File: src/rtl/microwave_cook_controller_if.sv
// Front-panel / display bundle between the oven controller and its surroundings.
// The master side drives buttons, keypad and door; the slave side (controller) drives the outputs.
interface microwave_cook_controller_if #(
  parameter int unsigned MIN_DIGITS = 1,
  parameter int unsigned PWR_LEVELS = 10
);
  localparam int unsigned MW = 4 * MIN_DIGITS;
  localparam int unsigned PW = $clog2(PWR_LEVELS + 1);

  logic          start_;
  logic          stop_;
  logic          clear_;
  logic          door_closed;
  logic [9:0]    keypad;
  logic          power_key;
  logic          mag_on;
  logic          done;
  logic          beep;
  logic [1:0]    state;
  logic [3:0]    sec_ones;
  logic [3:0]    sec_tens;
  logic [MW-1:0] mins;
  logic [PW-1:0] power;

  modport master (
    output start_, stop_, clear_, door_closed, keypad, power_key,
    input  mag_on, done, beep, state, sec_ones, sec_tens, mins, power
  );

  modport slave (
    input  start_, stop_, clear_, door_closed, keypad, power_key,
    output mag_on, done, beep, state, sec_ones, sec_tens, mins, power
  );
endinterface

File: src/rtl/microwave_cook_controller.sv
// Oven controller: keypad BCD time entry, MM:SS countdown, duty-cycled magnetron, pause/resume.
// Define DONE_BEEP_EN to build the timed done beeper; otherwise beep is tied low.
module microwave_cook_controller #(
  parameter int unsigned MIN_DIGITS  = 1,
  parameter int unsigned CLK_PER_SEC = 100,
  parameter int unsigned PWR_LEVELS  = 10,
  parameter int unsigned BEEP_SECS   = 3
) (
  input logic                        clock,
  input logic                        reset,
  microwave_cook_controller_if.slave bus
);
  localparam int unsigned MW   = 4 * MIN_DIGITS;
  localparam int unsigned PW   = $clog2(PWR_LEVELS + 1);
  localparam int unsigned SW   = (CLK_PER_SEC > 1) ? $clog2(CLK_PER_SEC) : 1;
  localparam int unsigned STEP = CLK_PER_SEC / PWR_LEVELS;

  localparam logic [1:0] S_IDLE  = 2'd0;
  localparam logic [1:0] S_COOK  = 2'd1;
  localparam logic [1:0] S_PAUSE = 2'd2;
  localparam logic [1:0] S_DONE  = 2'd3;

  localparam logic [PW-1:0] PWR_MAX   = PW'(PWR_LEVELS);
  localparam logic [SW-1:0] PRESC_MAX = SW'(CLK_PER_SEC - 1);

  logic [1:0]    state_q, state_d;
  logic [3:0]    ones_q, ones_d, tens_q, tens_d;
  logic [MW-1:0] mins_q, mins_d;
  logic [PW-1:0] power_q, power_d;
  logic [SW-1:0] presc_q, presc_d;
  logic          done_q, done_d;
  logic [3:0]    btn_s_q, btn_p_q;
  logic [9:0]    kp_s_q, kp_p_q;

  logic          start_ev, stop_ev, clear_ev, pwr_ev, key_ev, kp_any_ev;
  logic [3:0]    key_digit_c;
  logic [3:0]    dec_ones_c, dec_tens_c;
  logic [MW-1:0] dec_mins_c;
  logic          dec_borrow_c, dec_zero_c, time_zero_c;

  // Press edges: sample stage then previous stage; act on the cycle after the press is sampled
  assign start_ev  = btn_s_q[0] & ~btn_p_q[0];
  assign stop_ev   = btn_s_q[1] & ~btn_p_q[1];
  assign clear_ev  = btn_s_q[2] & ~btn_p_q[2];
  assign pwr_ev    = btn_s_q[3] & ~btn_p_q[3];
  assign key_ev    = $onehot(kp_s_q) && (kp_p_q == 10'd0);
  assign kp_any_ev = (kp_s_q != 10'd0) && (kp_p_q == 10'd0);

  assign time_zero_c = (ones_q == 4'd0) && (tens_q == 4'd0) && (mins_q == '0);

  always_comb begin
    key_digit_c = 4'd0;
    for (int k = 0; k < 10; k++) begin
      if (kp_s_q[k]) key_digit_c = 4'(k);
    end
  end

  // One-second BCD decrement with borrow chain through seconds and minute digits
  always_comb begin
    dec_ones_c   = ones_q - 4'd1;
    dec_tens_c   = tens_q;
    dec_mins_c   = mins_q;
    dec_borrow_c = 1'b0;
    if (ones_q == 4'd0) begin
      dec_ones_c = 4'd9;
      if (tens_q == 4'd0) begin
        dec_tens_c   = 4'd5;
        dec_borrow_c = 1'b1;
      end else begin
        dec_tens_c = tens_q - 4'd1;
      end
    end
    for (int i = 0; i < int'(MIN_DIGITS); i++) begin
      if (dec_borrow_c) begin
        if (mins_q[4*i +: 4] == 4'd0) begin
          dec_mins_c[4*i +: 4] = 4'd9;
        end else begin
          dec_mins_c[4*i +: 4] = mins_q[4*i +: 4] - 4'd1;
          dec_borrow_c         = 1'b0;
        end
      end
    end
    dec_zero_c = (dec_ones_c == 4'd0) && (dec_tens_c == 4'd0) && (dec_mins_c == '0);
  end

  always_comb begin
    state_d = state_q;
    ones_d  = ones_q;
    tens_d  = tens_q;
    mins_d  = mins_q;
    power_d = power_q;
    presc_d = presc_q;
    done_d  = done_q;
    if (clear_ev) begin
      state_d = S_IDLE;
      ones_d  = 4'd0;
      tens_d  = 4'd0;
      mins_d  = '0;
      power_d = PWR_MAX;
      presc_d = '0;
      done_d  = 1'b0;
    end else begin
      case (state_q)
        S_IDLE: begin
          if (!stop_ev) begin
            if (start_ev) begin
              if (bus.door_closed) begin
                state_d = S_COOK;
                presc_d = '0;
                if (time_zero_c) tens_d = 4'd3;
              end
            end else if (key_ev) begin
              ones_d = key_digit_c;
              tens_d = ones_q;
              mins_d = MW'({mins_q, tens_q});
            end else if (pwr_ev) begin
              power_d = (power_q == PW'(1)) ? PWR_MAX : power_q - 1'b1;
            end
          end
        end
        S_COOK: begin
          // Prescaler freezes while the door is open so on-time is never lost
          if (!bus.door_closed || stop_ev) begin
            state_d = S_PAUSE;
          end else if (presc_q == PRESC_MAX) begin
            presc_d = '0;
            ones_d  = dec_ones_c;
            tens_d  = dec_tens_c;
            mins_d  = dec_mins_c;
            if (dec_zero_c) begin
              state_d = S_DONE;
              done_d  = 1'b1;
            end
          end else begin
            presc_d = presc_q + 1'b1;
          end
        end
        S_PAUSE: begin
          if (stop_ev) begin
            state_d = S_IDLE;
            ones_d  = 4'd0;
            tens_d  = 4'd0;
            mins_d  = '0;
            power_d = PWR_MAX;
            presc_d = '0;
          end else if (start_ev && bus.door_closed) begin
            state_d = S_COOK;
          end
        end
        default: begin
          if (!bus.door_closed || stop_ev || start_ev || kp_any_ev) begin
            state_d = S_IDLE;
            ones_d  = 4'd0;
            tens_d  = 4'd0;
            mins_d  = '0;
            presc_d = '0;
            done_d  = 1'b0;
          end
        end
      endcase
    end
  end

  always_ff @(posedge clock) begin
    if (reset) begin
      state_q <= S_IDLE;
      ones_q  <= 4'd0;
      tens_q  <= 4'd0;
      mins_q  <= '0;
      power_q <= PWR_MAX;
      presc_q <= '0;
      done_q  <= 1'b0;
      btn_s_q <= 4'd0;
      btn_p_q <= 4'd0;
      kp_s_q  <= 10'd0;
      kp_p_q  <= 10'd0;
    end else begin
      state_q <= state_d;
      ones_q  <= ones_d;
      tens_q  <= tens_d;
      mins_q  <= mins_d;
      power_q <= power_d;
      presc_q <= presc_d;
      done_q  <= done_d;
      btn_s_q <= {bus.power_key, ~bus.clear_, ~bus.stop_, ~bus.start_};
      btn_p_q <= btn_s_q;
      kp_s_q  <= bus.keypad;
      kp_p_q  <= kp_s_q;
    end
  end

`ifdef DONE_BEEP_EN
  localparam int unsigned BEEP_CYC = BEEP_SECS * CLK_PER_SEC;
  localparam int unsigned BW       = $clog2(BEEP_CYC + 1);

  logic          beep_q, beep_d;
  logic [BW-1:0] bcnt_q, bcnt_d;

  // Beep starts on DONE entry and stops after BEEP_CYC cycles or on leaving DONE
  always_comb begin
    beep_d = 1'b0;
    bcnt_d = '0;
    if (state_d == S_DONE) begin
      if (state_q != S_DONE) begin
        beep_d = 1'b1;
      end else if (beep_q && (bcnt_q != BW'(BEEP_CYC - 1))) begin
        beep_d = 1'b1;
        bcnt_d = bcnt_q + 1'b1;
      end
    end
  end

  always_ff @(posedge clock) begin
    if (reset) begin
      beep_q <= 1'b0;
      bcnt_q <= '0;
    end else begin
      beep_q <= beep_d;
      bcnt_q <= bcnt_d;
    end
  end

  assign bus.beep = beep_q;
`else
  assign bus.beep = 1'b0;
`endif

  // Door term is combinational so the magnetron drops the instant the door opens
  assign bus.mag_on   = (state_q == S_COOK) && (32'(presc_q) < 32'(power_q) * STEP) && bus.door_closed;
  assign bus.done     = done_q;
  assign bus.state    = state_q;
  assign bus.sec_ones = ones_q;
  assign bus.sec_tens = tens_q;
  assign bus.mins     = mins_q;
  assign bus.power    = power_q;
endmodule
File: src/flat_wrapper.sv
// flat-port wrapper written by rule: the top's interface ports become plain ports
module microwave_cook_controller_flat 
#(
  parameter int unsigned MIN_DIGITS  = 1,
  parameter int unsigned CLK_PER_SEC = 100,
  parameter int unsigned PWR_LEVELS  = 10,
  parameter int unsigned BEEP_SECS   = 3
)
  (clock, reset, bus_start_, bus_stop_, bus_clear_, bus_door_closed, bus_keypad, bus_power_key, bus_mag_on, bus_done, bus_beep, bus_state, bus_sec_ones, bus_sec_tens, bus_mins, bus_power);
  microwave_cook_controller_if #(.MIN_DIGITS(MIN_DIGITS), .PWR_LEVELS(PWR_LEVELS)) bus_i ();
  input logic clock;
  input logic reset;
  input wire logic [$bits(bus_i.start_)-1:0] bus_start_;
  input wire logic [$bits(bus_i.stop_)-1:0] bus_stop_;
  input wire logic [$bits(bus_i.clear_)-1:0] bus_clear_;
  input wire logic [$bits(bus_i.door_closed)-1:0] bus_door_closed;
  input wire logic [$bits(bus_i.keypad)-1:0] bus_keypad;
  input wire logic [$bits(bus_i.power_key)-1:0] bus_power_key;
  output wire logic [$bits(bus_i.mag_on)-1:0] bus_mag_on;
  output wire logic [$bits(bus_i.done)-1:0] bus_done;
  output wire logic [$bits(bus_i.beep)-1:0] bus_beep;
  output wire logic [$bits(bus_i.state)-1:0] bus_state;
  output wire logic [$bits(bus_i.sec_ones)-1:0] bus_sec_ones;
  output wire logic [$bits(bus_i.sec_tens)-1:0] bus_sec_tens;
  output wire logic [$bits(bus_i.mins)-1:0] bus_mins;
  output wire logic [$bits(bus_i.power)-1:0] bus_power;
  assign bus_i.start_ = bus_start_;
  assign bus_i.stop_ = bus_stop_;
  assign bus_i.clear_ = bus_clear_;
  assign bus_i.door_closed = bus_door_closed;
  assign bus_i.keypad = bus_keypad;
  assign bus_i.power_key = bus_power_key;
  assign bus_mag_on = bus_i.mag_on;
  assign bus_done = bus_i.done;
  assign bus_beep = bus_i.beep;
  assign bus_state = bus_i.state;
  assign bus_sec_ones = bus_i.sec_ones;
  assign bus_sec_tens = bus_i.sec_tens;
  assign bus_mins = bus_i.mins;
  assign bus_power = bus_i.power;
  microwave_cook_controller #(.MIN_DIGITS(MIN_DIGITS), .CLK_PER_SEC(CLK_PER_SEC), .PWR_LEVELS(PWR_LEVELS), .BEEP_SECS(BEEP_SECS)) u_core (.clock(clock), .reset(reset), .bus(bus_i));
endmodule
File: config.mk
export PLATFORM = ihp-sg13g2
export DESIGN_NAME = microwave_cook_controller_flat
export DESIGN_NICKNAME = d
export VERILOG_FILES = /design/src/rtl/microwave_cook_controller_if.sv /design/src/rtl/microwave_cook_controller.sv /design/src/flat_wrapper.sv
export SDC_FILE = /design/constraint.sdc
export NUM_CORES = 1
export LEC_CHECK = 0
export ABC_AREA = 0
export BUFFER_PORTS_ARGS = -buffer_cell sg13g2_buf_2
export CAP_MARGIN = 15
export CORE_MARGIN = 20
export CORE_UTILIZATION = 40
export CTS_CLUSTER_DIAMETER = 200
export DETAILED_ROUTE_END_ITERATION = 8
export GPL_TIMING_DRIVEN = 0
export HOLD_SLACK_MARGIN = 0.02
export PLACE_DENSITY = 0.62
export SETUP_SLACK_MARGIN = 0.4
export SLEW_MARGIN = 0
export SYNTH_ARGS = -nofsm -noshare
export SYNTH_HDL_FRONTEND = slang
export SYNTH_SLANG_ARGS = --single-unit
File: constraint.sdc
create_clock -name clock -period 1.8 [get_ports clock]
set_input_delay 0 -clock clock [delete_from_list [all_inputs] [get_ports clock]]
set_output_delay 0 -clock clock [all_outputs]
set_load 0.02 [all_outputs]
# --- Yosys cells after proc, flatten, opt, wreduce, memory -nomap -nowiden ---
# Cells that the tools add are included.
totals:
  reg_bits: 54
  word_cells: 162
  output_inout_bits: 21
  input_bits: 17
op_classes:
  magnitude_cmp: 1
  bitwise: 12
  n_reduce_logical: 33
  eq_ne: 22
  mux: 68
  addsub: 14
  mul: 1
op_table:
  columns: ["operator", "count"]
  rows:
  - ["4-bit two-way mux", 32]
  - ["7-bit two-way mux", 7]
  - ["4-bit one-hot mux with 3 select lines", 3]
  - ["4-bit logical NOT", 6]
  - ["2-bit two-way mux", 11]
  - ["7-bit one-hot mux with 3 select lines", 1]
  - ["4-bit adder", 4]
  - ["4-bit by 1-bit subtractor with 4-bit output (second input constant)", 4]
  - ["7-bit AND reduction", 2]
  - ["3-bit two-way mux", 4]
  - ["2-bit by 1-bit inequality test with 1-bit output (second input constant)", 6]
  - ["3-bit by 1-bit inequality test with 1-bit output (second input constant)", 4]
  - ["6-bit AND reduction", 2]
  - ["1-bit by 1-bit adder with 2-bit output", 5]
  - ["10-bit logical NOT", 1]
  - ["2-bit inequality test (second input constant)", 5]
  - ["10-bit nonzero test", 1]
  - ["1-bit logical AND", 9]
  - ["4-bit by 1-bit == test with 1-bit output (second input constant)", 2]
  - ["7-bit by 8-bit < comparator with 1-bit output", 1]
  - ["1-bit NOT", 8]
  - ["4-bit one-hot mux with 2 select lines", 1]
  - ["8-bit AND reduction", 1]
  - ["7-bit by 1-bit adder with 7-bit output (second input constant)", 1]
  - ["other kinds (16)", 30]

# --- Logic depth before layout (Yosys ltp) ---
# Gate-level depths: netlist of run 1.
logic_depth:
  ltp_word: 13
  ltp_mapped: 7
  depth_no_buf: 6

# --- Worst setup path before layout of run 1 ---
# No wires, ideal clock.
synth_timing:
  path_type: "register -> register"
  start: "register u_core.kp_s_q[6]"
  end: "register u_core.ones_q[0], in the netlist u_core.bus.sec_ones[0]"
  synth_period_minus_slack_ns: 1.420
  arrival_ns: 1.298
  slack_ns: 0.380
  setup_ns: 0.122
  required_time_ns: 1.678
  stages_incl_launch_ff: 7
  path_cell_list: "dfrbpq_1 > or4_1 > nor4_2 > a221oi_1 > or4_1 > a21oi_2 > mux2_1"
synth_between:
  elab_chain_len: 8
  elab_cells_between_ends: 20
synth_rtl:
  columns: ["element", "line", "rtl"]
  rows:
  - ["start, declared", "microwave_cook_controller.sv:33", "logic [9:0] kp_s_q, kp_p_q;"]
  - ["start signal, assigned", "microwave_cook_controller.sv:187", "kp_s_q <= bus.keypad;"]
  - ["1-bit by 1-bit adder with 2-bit output (not written as such) or 3-bit two-way mux (tied branches)", "microwave_cook_controller.sv:46, microwave_cook_controller.sv:54", null]
  - ["4-bit adder (not written as such) or 3-bit two-way mux (tied branches)", "microwave_cook_controller.sv:46, microwave_cook_controller.sv:54", null]
  - ["4-bit adder (not written as such) or 4-bit two-way mux (tied branches) (2 in a row)", "microwave_cook_controller.sv:46, microwave_cook_controller.sv:54", null]
  - ["4-bit by 1-bit == test with 1-bit output or 4-bit two-way mux (tied branches)", "microwave_cook_controller.sv:46, microwave_cook_controller.sv:112", null]
  - ["1-bit logical AND or 4-bit two-way mux (tied branches)", "microwave_cook_controller.sv:46, microwave_cook_controller.sv:106", null]
  - ["2-bit by 1-bit inequality test with 1-bit output (no line) or 4-bit two-way mux (tied branches)", null, null]
  - ["7-bit AND reduction (no line) or 4-bit one-hot mux with 3 select lines (tied branches)", null, null]
  - ["end signal, assigned", "microwave_cook_controller.sv:179", "ones_q <= ones_d;"]
  - ["end, declared", "microwave_cook_controller.sv:27", "logic [3:0] ones_q, ones_d, tens_q, tens_d;"]
# Several ways; a longest one is shown, not always the timed one. The select of a mux whose other input is x is not followed.
# A chain may end at the register's enable or synchronous reset.

# --- Final worst setup path of run 1 ---
layout_timing:
  start: "register u_core.kp_p_q[8]"
  end: "register u_core.ones_q[3], in the netlist u_core.bus.sec_ones[3]"
layout_between:
  elab_chain_len: 5
  elab_cells_between_ends: 7
layout_rtl:
  columns: ["element", "line", "rtl"]
  rows:
  - ["start, declared", "microwave_cook_controller.sv:33", null]
  - ["start signal, assigned", "microwave_cook_controller.sv:188", "kp_p_q <= kp_s_q;"]
  - ["10-bit logical NOT *", "microwave_cook_controller.sv:46, microwave_cook_controller.sv:47", null]
  - ["1-bit logical AND", "microwave_cook_controller.sv:47", "assign kp_any_ev = (kp_s_q != 10'd0) && (kp_p_q == 10'd0);"]
  - ["1-bit logical OR", "microwave_cook_controller.sv:151", "if (!bus.door_closed || stop_ev || start_ev || kp_any_ev) begin"]
  - ["4-bit nonzero test (no line)", null, null]
  - ["7-bit AND reduction (no line) *", null, null]
# Every way passes the cells marked *; elsewhere a longest branch is shown, timed or not.

==> run metrics, run 1 <==
Warnings, synthesis 1; largest net degree at the start of global routing 9; first-pass GRT wire length approximately 19 mm; drt initial violations around 190; Worst Path Max Fanout 8; Wirelength per Cell 22.2 um; TritonCTS clock tree done; input/output buffers 36; H-tree Lvls 3; Routability Congestion a little under 0.5; commonest non-fill, non-tap cell in the layout tiehi; DRC errors left 0; Placement Rows 31; hold crit path type in2reg; Clock transition at path regs 60 ps; nets about 560; DP Area 6610 um^2; DR pass1 iterations 4; max-fanout violation count 0; #FFs+latches synth 54; Metal2 Wirelength about 6.6 mm; library cells used by synthesis 33; Worst Skew 15.6 ps; Max-slew headroom about nine tenths; chip width roughly 160 um; Hold Violations, Final 0; core footprint 14,000 um^2; cell area power density 322 nW/um^2; Root Driver buf_4; Starting Density 41.2%; Setup crit end kind register; Hold Path Cell Cnt 3; worst-margin pin slew 281 ps; grt ovf 0; CP arrival around 1600 ps; WL Metal3 5.20 mm; number of global-route vias before repair 3,080; total track usage 6.39%; DP Wirelength 8.80 mm; initial antenna violation count 0; max-cap check violation count 0; wirelength, routed approximately 12 mm; CTS Buffer Depth 2; post-route cell area 7480 um^2; sequential area share after synthesis 45.8%; ANT cells 0; number of tapcells 0; CP Class reg2reg; CTS Buf Count 9; minimum clock period 1470 ps; wire length on Metal4 399 um; Antenna Nets Post-Route 0; endpoints failing setup 0; worst skew pair latency 250 ps; CTS sink count 54; fin. max-slew vios 0; commonest cells after routing, fill and taps aside tiehi (54), nor2_1 (53), buf_1 (49), buf_2 (46), dfrbpq_1 (42); Cell Area, Synth about 5800 um^2; Pleak between 400 and 500 nW; Post-Syn Instances 382; die footprint 25,600 um^2; Max Fclk 0.682 GHz; Vias 3,114; vias per inst 5.69; Area Growth Syn to Fin 29.6%; Die Height 160 um; I/O pin count 38; unrepaired setup endpoints after global routing true; Critical Path RT 1930 ps; top sig layer Metal4; reg2reg path depth 9; Critical Path Start Type register; Avg Inst Size Synth 15.1 um^2; status finished clean; layout cell share with drive strength beyond 1 17.7%; peak supply drop 0.00582 V; final setup TNS 0 ps; crit share post-route between 80% and 90%
==> sequential cells by signal, summed over array words and instances (netlist names) <==
register             cells
u_core.bus.power         4
u_core.bus.done          1
u_core.bus.sec_tens      4
u_core.bus.sec_ones      4
u_core.bus.state         2
u_core.presc_q           7
u_core.bus.mins          4
u_core.btn_p_q           4
u_core.btn_s_q           4
u_core.kp_s_q           10
u_core.kp_p_q           10
==> cells by family (layout without fill, tap and decap cells) <==
kind of cell	count (synthesis)	after routing	synth area share [%]
flops	54	54	45.8
buf+inv	32	144	3.49
compound gates	70	70	12.4
xor+xnor	6	6	1.51
simple gates	205	205	32.5
other cells	2	55	0.251
mux	13	13	4.09
==> metal layers <==
metal / up-vias / global-route usage (%)
Metal3: 68 / 9.74
Metal1: 1662 / -
Metal2: 1384 / 16.7
Metal4: 0 / 0
Metal5: - / 0
==> synthesized netlist by cell type <==
master    number  area (um^2)
tielo          1         7.26
nand2_2        1         10.9
or4_2          1         16.3
a21oi_1       23          209
or2_2          1         10.9
nor3_2         1         16.3
dfrbpq_1      54         2650
a21o_1         2         25.4
nor2_1        56          406
nand2_1       20          145
nor4_1        15          163
or4_1         10          145
and3_1         1         12.7
or2_1          2         18.1
a221oi_1       9          131
mux2_1        13          236
nand3b_1       3         38.1
nand3_1       14          127
nand2b_1      11         99.8
a22oi_1        7         75.9
nand4_1        6         65.3
nor4_2         1         21.8
and2_1        16          145
nor2b_1       29          263
or3_1          4         50.8
a21oi_2        2         29.0
inv_1         17         92.5
o21ai_1       27          245
xnor2_1        5         72.6
xor2_1         1         14.5
buf_1         15          109
nor3_1        13          118
tiehi          1         7.26
==> metrics by stage <==
| stage | setup WS [ps] | power (mW) | utilization, % | instances | hold slack, ps |
|---|---|---|---|---|---|
| 3_5_place_dp | 115 | 1.92 | 47.2 | 488 | 111 |
| 6_report | 334 | 2.41 | 53.4 | 547 | 42.4 |
| 4_1_cts | 367 | 2.40 | 51.5 | 530 | 22.5 |
| 5_1_grt | 216 | 2.50 | 53.4 | 547 | 22.6 |
| 3_3_place_gp | 159 | 1.91 | 46.3 | 471 | 111 |
| 2_1_floorplan | 401 | 1.85 | - | 435 | 52.9 |
==> critical path, cell delays in order (launching register included) <==
cell and delay, ps:
dfrbpq_1 190, nor4_2 120, nand3_1 110, buf_4 110, o21ai_1 240, nand3_1 120, buf_2 120, a21oi_2 70
buf_8 100, mux2_1 160
==> final timing paths <==
| path | from | endpoint | slack [ps] |
|---|---|---|---|
| hold reg to reg | u_core.btn_s_q[0] | u_core.btn_p_q[0] | 290 |
| setup reg to reg | u_core.kp_p_q[8] | u_core.bus.sec_ones[3] | 330 |
| hold / removal | reset | u_core.kp_p_q[6] | 40 |
| setup / recovery | u_core.kp_p_q[8] | u_core.bus.sec_ones[3] | 330 |
==> layout make-up <==
| class | instances | area, um^2 |
|---|---|---|
| multi-input combinational | 294 | 3030 |
| fill | 813 | 6520 |
| tie | 55 | 399 |
| timing repair buffer | 101 | 1030 |
| clock buffer | 9 | 131 |
| inverter | 17 | 94.3 |
| clock inverter | 2 | 10.9 |
| buffer | 15 | 114 |
| sequential | 54 | 2670 |
==> repair_timing <==
action,CTS,global route
hold buffers,14,0
setup buffers,17,17
endpoints found under the setup margin,26,25
hold endpoints to repair,14,0
resized for setup,19,25
pin swaps,12,20
==> power by group <==
group | internal (mW) | switching, mW | total [mW]
registers | 1.65 | 0.0187 | 1.67
clock network | 0.188 | 0.260 | 0.448
logic | 0.137 | 0.153 | 0.290
No activity file was read; power rests on OpenSTA's default activity.
==> run 2: changes to the inputs <==
--- a/config.mk
+++ b/config.mk
@@ -5,7 +5,7 @@
 export SDC_FILE = /design/constraint.sdc
 export NUM_CORES = 1
 export LEC_CHECK = 0
-export ABC_AREA = 0
+export ABC_AREA = 1
 export BUFFER_PORTS_ARGS = -buffer_cell sg13g2_buf_2
 export CAP_MARGIN = 15
 export CORE_MARGIN = 20
@@ -14,7 +14,7 @@
 export DETAILED_ROUTE_END_ITERATION = 8
 export GPL_TIMING_DRIVEN = 0
 export HOLD_SLACK_MARGIN = 0.02
-export PLACE_DENSITY = 0.62
+export PLACE_DENSITY = 0.64
 export SETUP_SLACK_MARGIN = 0.4
 export SLEW_MARGIN = 0
 export SYNTH_ARGS = -nofsm -noshare
==> constraint.sdc (replaced) <==
create_clock -name clock -period 1.3 [get_ports clock]
set_input_delay 0 -clock clock [delete_from_list [all_inputs] [get_ports clock]]
set_output_delay 0 -clock clock [all_outputs]
set_load 0.02 [all_outputs]
==> run metrics, run 2 <==
Wirelength per Cell 20.5 um (-7.9%); ranking of synthesized cells by area dfrbpq_1 (48%), nor2_1 (9.2%), nand2_1 (6.7%); worst skew pair latency 240 ps (about the same); commonest non-fill, non-tap cell in the layout buf_1; DP Wirelength 8.54 mm (-2.9%); failing checks setup timing; unrepaired setup endpoints after global routing true; max-fanout violation count 0 (unchanged); CP top delay family simple AND/OR/NAND/NOR gates; input/output buffers 36 (unchanged); Placement Rows 30 (-3.2%); Vias 3,059 (-1.8%); crit share post-route 113% (+32 points); most common cell in the netlist nor2_1; cell area power density 713 nW/um^2 (+120%); CTS Buf Count 9 (unchanged); final setup margin -169 ps (-503 ps); minimum clock period 1470 ps (+3.24 ps); Non-Filler Instances 602 (+10%); register area 2680 um^2 (+0.34%); number of tapcells 0 (unchanged); Final Total Pwr 5.65 mW (+130%); crit path max-delay cell type dfrbpq_2; area leader, netlist dfrbpq_1; #FFs+latches synth 54 (unchanged); ANT cells 0 (unchanged); TritonCTS clock tree done; largest net degree at the start of global routing 9 (unchanged); Post-Syn Instances 401 (+5.0%); CTS Buffer Depth 2 (unchanged); Area Growth Syn to Fin 43.4%; Hold Violations, Final 0 (unchanged); critical-path cell list nor2_2 > buf_1 > nand2_1 > nor2_1 > nand3_1 > nand2_1 > nand2_1 > nor2_1 > nand2_1 > nor2_1 > nand3_1 > buf_4 > nand2_2 > nand2_2 > nand2_1 > nor2b_1; largest registers u_core.kp_p_q x10, u_core.kp_s_q x10, u_core.presc_q x7; die footprint 24,800 um^2 (-3.3%); Root Driver buf_4; hold crit path type in2reg; endpoints failing setup 26 (+26); first-pass GRT wire length 18.9 mm (-0.72%); top-area cell type share of the netlist area 47.9% (+2.1 points); H-tree Lvls 3 (unchanged); commonest cells after routing, fill and taps aside buf_1 (67), tiehi (54), nor2_1 (52), buf_2 (46), inv_1 (43); Core Util, Final 59.6% (+6.2 points); most used cell, CP nand2_1; CP arrival 1590 ps (about the same); Critical Path Start Type register; Pleak 376 nW (-15%); vias per inst 5.08 (-11%); status complete, but fails checks; dpl cells 500 (+2.5%); peak supply drop 0.0212 V (+260%); Antenna Nets Post-Route 0 (unchanged); Fill cells 752 (-7.5%); number of global-route vias before repair 3,031 (-1.6%); worst-margin pin slew 256 ps (-25.5 ps); Worst Path Max Fanout 3 (-5); CP peak stage delay 200 ps (-40 ps); sequential area share after synthesis 47.9% (+2.1 points); footprint of the multi-input gates 2840 um^2 (-6.5%); I/O pin count 38 (unchanged); grt ovf 0 (unchanged); library cells used by synthesis 28 (-15%); total track usage 6.75% (+0.36 points); list of most frequent post-synthesis cells nor2_1 (70), dfrbpq_1 (54), nand2_1 (51), inv_1 (50), a21oi_1 (33); Setup crit end kind register; core footprint 13,300 um^2 (-5.2%); Max Fclk 0.681 GHz (-0.22%); fin. max-slew vios 0 (unchanged); Avg Inst Size Synth 13.8 um^2 (-8.9%); CTS sink count 54 (unchanged); layout cell share with drive strength beyond 1 28.7% (+11 points); Clock transition at path regs 60 ps (about the same); DR pass1 iterations 4 (unchanged); CP Class reg2reg; Critical Path RT 1420 ps (-510 ps); Cell Area, Synth 5520 um^2 (-4.3%); crit path buf inv count 2 (-1); DP Area 6450 um^2 (-2.4%); post-route cell area 7920 um^2 (+5.8%); Routability Congestion 0.503 (+3.7%); initial antenna violation count 0 (unchanged); drt initial violations 125 (-36%); Worst Skew 8.37 ps (-7.26 ps); chip width 158 um (-1.6%); ys flop type dfrbpq_1; Starting Density 41.6% (+0.36 points); Die Height 158 um (-1.6%); max-cap check violation count 0 (unchanged); DRC errors left 0 (unchanged); nets 614 (+8.9%); wirelength, routed 12.3 mm (+1.3%); Max-slew headroom 89.8% (+1.0 points); Warnings, synthesis 1 (unchanged); hold_ws 9.95 ps (-32.4 ps)
[run 2: report_power, final]
part           switching [mW]  internal (mW)  total [mW]
combinational            1.25           1.14        2.39
clock                   0.366          0.303       0.670
sequential              0.114           2.47        2.59
[run 2: timing repair]
action | CTS | global route
pin swaps | 28 | 28
setup endpoints to repair | 27 | 27
resized for setup | 64 | 31
hold buffers | 14 | 2
setup buffers | 53 | 17
endpoints found under the hold margin | 18 | 6
[run 2: worst min-delay path, delay by kind of cell]
kind	cells	cell delay [ps]
buffers and inverters	1	60
AOI/OAI and AO/OA	3	150
[run 2: cells by family (layout without fill, tap and decap cells)]
| logic type | after synthesis | after routing | synth area share [%] |
|---|---|---|---|
| DFF | 54 | 54 | 47.9 |
| and+or+nand+nor | 208 | 208 | 31.5 |
| buffers and inverters | 58 | 206 | 6.01 |
| other | 2 | 55 | 0.263 |
| AOI/OAI and AO/OA | 72 | 72 | 12.4 |
| xor gates and xnor gates | 7 | 7 | 1.84 |
[run 2: area by class of cell]
type	count	share of cell area [%]
buffer	7	1.12
clock buffer	14	2.11
clock inverter	2	0.137
inverter	51	4.05
multi-input combinational	287	35.8
sequential	54	33.8
tie	55	5.04
timing repair buffer	132	17.9
[run 2: path summary, 6_finish.rpt]
| kind | to | from | slack [ps] | cells past startpoint |
|---|---|---|---|---|
| min reg2reg | u_core.btn_p_q[3] | u_core.btn_s_q[3] | 270 | 2 |
| min | u_core.presc_q[2] | reset | 10 | 4 |
| max reg2reg | u_core.bus.state[0] | u_core.bus.sec_ones[3] | -170 | 16 |
| max | u_core.bus.state[0] | u_core.bus.sec_ones[3] | -170 | 16 |
[run 2: per-stage QoR]
step	TNS (ps)	setup WS (ps)
5_1_grt	-5280	-300
3_3_place_gp	-4050	-354
4_1_cts	-1670	-150
6_report	-2370	-169
3_5_place_dp	-8810	-599
2_1_floorplan	-796	-174
[run 2: layer usage]
metal / track usage [%] / wire, um / up-vias
Metal2: 17.5 / 6700 / 1282
Metal3: 10.3 / 5090 / 84
Metal1: - / - / 1688
Metal4: 0.0937 / 475 / 5
Metal5: 0 / 47 / -
==> run 3: changes to the inputs <==
==> constraint.sdc (replaced) <==
create_clock -name clock -period 1.2 [get_ports clock]
set_input_delay 0 -clock clock [delete_from_list [all_inputs] [get_ports clock]]
set_output_delay 0 -clock clock [all_outputs]
set_load 0.02 [all_outputs]
==> run metrics, run 3 (synthesis results as in run 2) <==
CP arrival 1650 ps (+60 ps); CTS sink count 54 (unchanged); Critical Path Start Type register; ANT cells 0 (unchanged); largest registers u_core.kp_p_q x10, u_core.kp_s_q x10, u_core.presc_q x7; worst skew pair latency 240 ps (about the same); Vias 3,148 (+2.9%); first-pass GRT wire length 19.5 mm (+3.0%); wirelength, routed 12.3 mm (+0.15%); number of tapcells 0 (unchanged); fin. max-slew vios 0 (unchanged); dpl cells 500 (unchanged); CTS Buf Count 9 (unchanged); chip width 158 um (unchanged); Antenna Nets Post-Route 0 (unchanged); vias per inst 5.22 (+2.7%); CTS Buffer Depth 2 (unchanged); hold crit path type in2reg; failing checks setup timing; Root Driver buf_4; Setup crit end kind register; Pleak 378 nW (+0.45%); Worst Skew 15.9 ps (+7.57 ps); DP Wirelength 8.44 mm (-1.2%); unrepaired setup endpoints after global routing true; DP Area 6460 um^2 (+0.11%); CP Class reg2reg; Hold Violations, Final 0 (unchanged); layout cell share with drive strength beyond 1 26.2% (-2.5 points); crit share post-route 128% (+15 points); Final Total Pwr 5.99 mW (+6.1%); reg2reg path depth 14 (-2); largest net degree at the start of global routing 9 (unchanged); TritonCTS clock tree done; Worst Path Max Fanout 6 (+3); DRC errors left 0 (unchanged); Placement Rows 30 (unchanged); minimum clock period 1530 ps (+64.9 ps); post-route cell area 7840 um^2 (-0.96%); grt ovf 0 (unchanged); worst r2r dst u_core.bus.state[0]; worst r2r src u_core.bus.sec_tens[0]; Core Util, Final 59.1% (-0.57 points); max-cap check violation count 0 (unchanged); initial antenna violation count 0 (unchanged); number of global-route vias before repair 3,104 (+2.4%); drt initial violations 184 (+47%); Routability Congestion 0.505 (+0.32%); die footprint 24,800 um^2 (unchanged); Max Fclk 0.652 GHz (-4.2%); Max-slew headroom 84.3% (-5.5 points); input/output buffers 36 (unchanged); cell area power density 764 nW/um^2 (+7.1%); Starting Density 41.6% (unchanged); pre-CTS WS -684 ps (-85.0 ps); worst reg2reg setup slack -330 ps (-160 ps); status complete, but fails checks; max-fanout violation count 0 (unchanged); worst-margin pin slew 393 ps (+137 ps); Non-Filler Instances 603 (+0.17%); H-tree Lvls 3 (unchanged); Hold Path Origin reset; Area Growth Syn to Fin 42.0%; Critical Path RT 1320 ps (-100 ps); Wirelength per Cell 20.5 um (about the same); Clock transition at path regs 60 ps (about the same); Die Height 158 um (unchanged); peak supply drop 0.0165 V (-22%); final setup TNS -6080 ps (-3710 ps); commonest cells after routing, fill and taps aside buf_1 (72), nor2_1 (56), tiehi (54), inv_1 (43), buf_2 (43); total track usage 6.90% (+0.16 points); Hold Path Cell Cnt 4 (unchanged); nets 615 (+0.16%); DR pass1 iterations 4 (unchanged); I/O pin count 38 (unchanged); WHS Endpoint u_core.presc_q[2]; core footprint 13,300 um^2 (unchanged); endpoints failing setup 26 (unchanged); hold_ws 77.1 ps (+67.1 ps); commonest non-fill, non-tap cell in the layout buf_1; final setup margin -334 ps (-165 ps)
-- run 3: report_power, final --
part | switching [mW] | total (mW) | internal (mW)
Sequential | 0.130 | 2.81 | 2.68
Combinational | 1.28 | 2.44 | 1.16
Clock | 0.413 | 0.743 | 0.329
Total | 1.83 | 5.99 | 4.16
-- run 3: worst max-delay path by stage --
stage	end	cells after the start	from
after floorplan	u_core.bus.sec_tens[2]	11	u_core.bus.sec_ones[1]
after global placement	u_core.bus.sec_tens[1]	11	u_core.bus.sec_ones[1]
after detailed placement	u_core.bus.mins[1]	13	u_core.bus.state[0]
after CTS	u_core.bus.state[0]	13	u_core.bus.sec_ones[2]
after global routing	u_core.bus.sec_tens[1]	11	u_core.bus.sec_ones[0]
final	u_core.bus.state[0]	14	u_core.bus.sec_tens[0]
-- run 3: layer usage --
metal	part of all wire [%]	wire (um)	vias up	track usage [%]
Metal1	-	-	1695	-
Metal2	54	6610	1341	17.9
Metal3	42	5140	112	10.5
Metal4	4.7	585	0	0.131
Metal5	0	0	-	0
-- run 3: what timing repair did --
item | 4_1_cts | 5_1_grt
gates resized for setup | 50 | 24
hold endpoints to repair | 16 | 0
endpoints found under the setup margin | 27 | 27
setup buffers | 55 | 17
pin swaps | 24 | 19
hold buffers | 15 | 0
-- run 3: cell type report --
class | count | area (um^2)
repair buffers | 133 | 1430
inverters | 51 | 314
fillers | 776 | 5440
plain buffers | 7 | 67.1
clock buffers | 14 | 167
clock inverters | 2 | 10.9
multi-input cells | 287 | 2770
flip-flops and latches | 54 | 2680
tie cells | 55 | 399
-- run 3: critical path, cell delays in order (launching register included) --
cell	delay (ps)
dfrbpq_2	230
inv_1	70
nand4_1	180
nor3_2	170
nand2_2	90
buf_1	80
nor2_1	60
nor2b_1	60
nor2_1	70
nand3_1	80
buf_4	100
nand2_2	40
nand2_2	60
nand2_1	50
nor2b_1	90
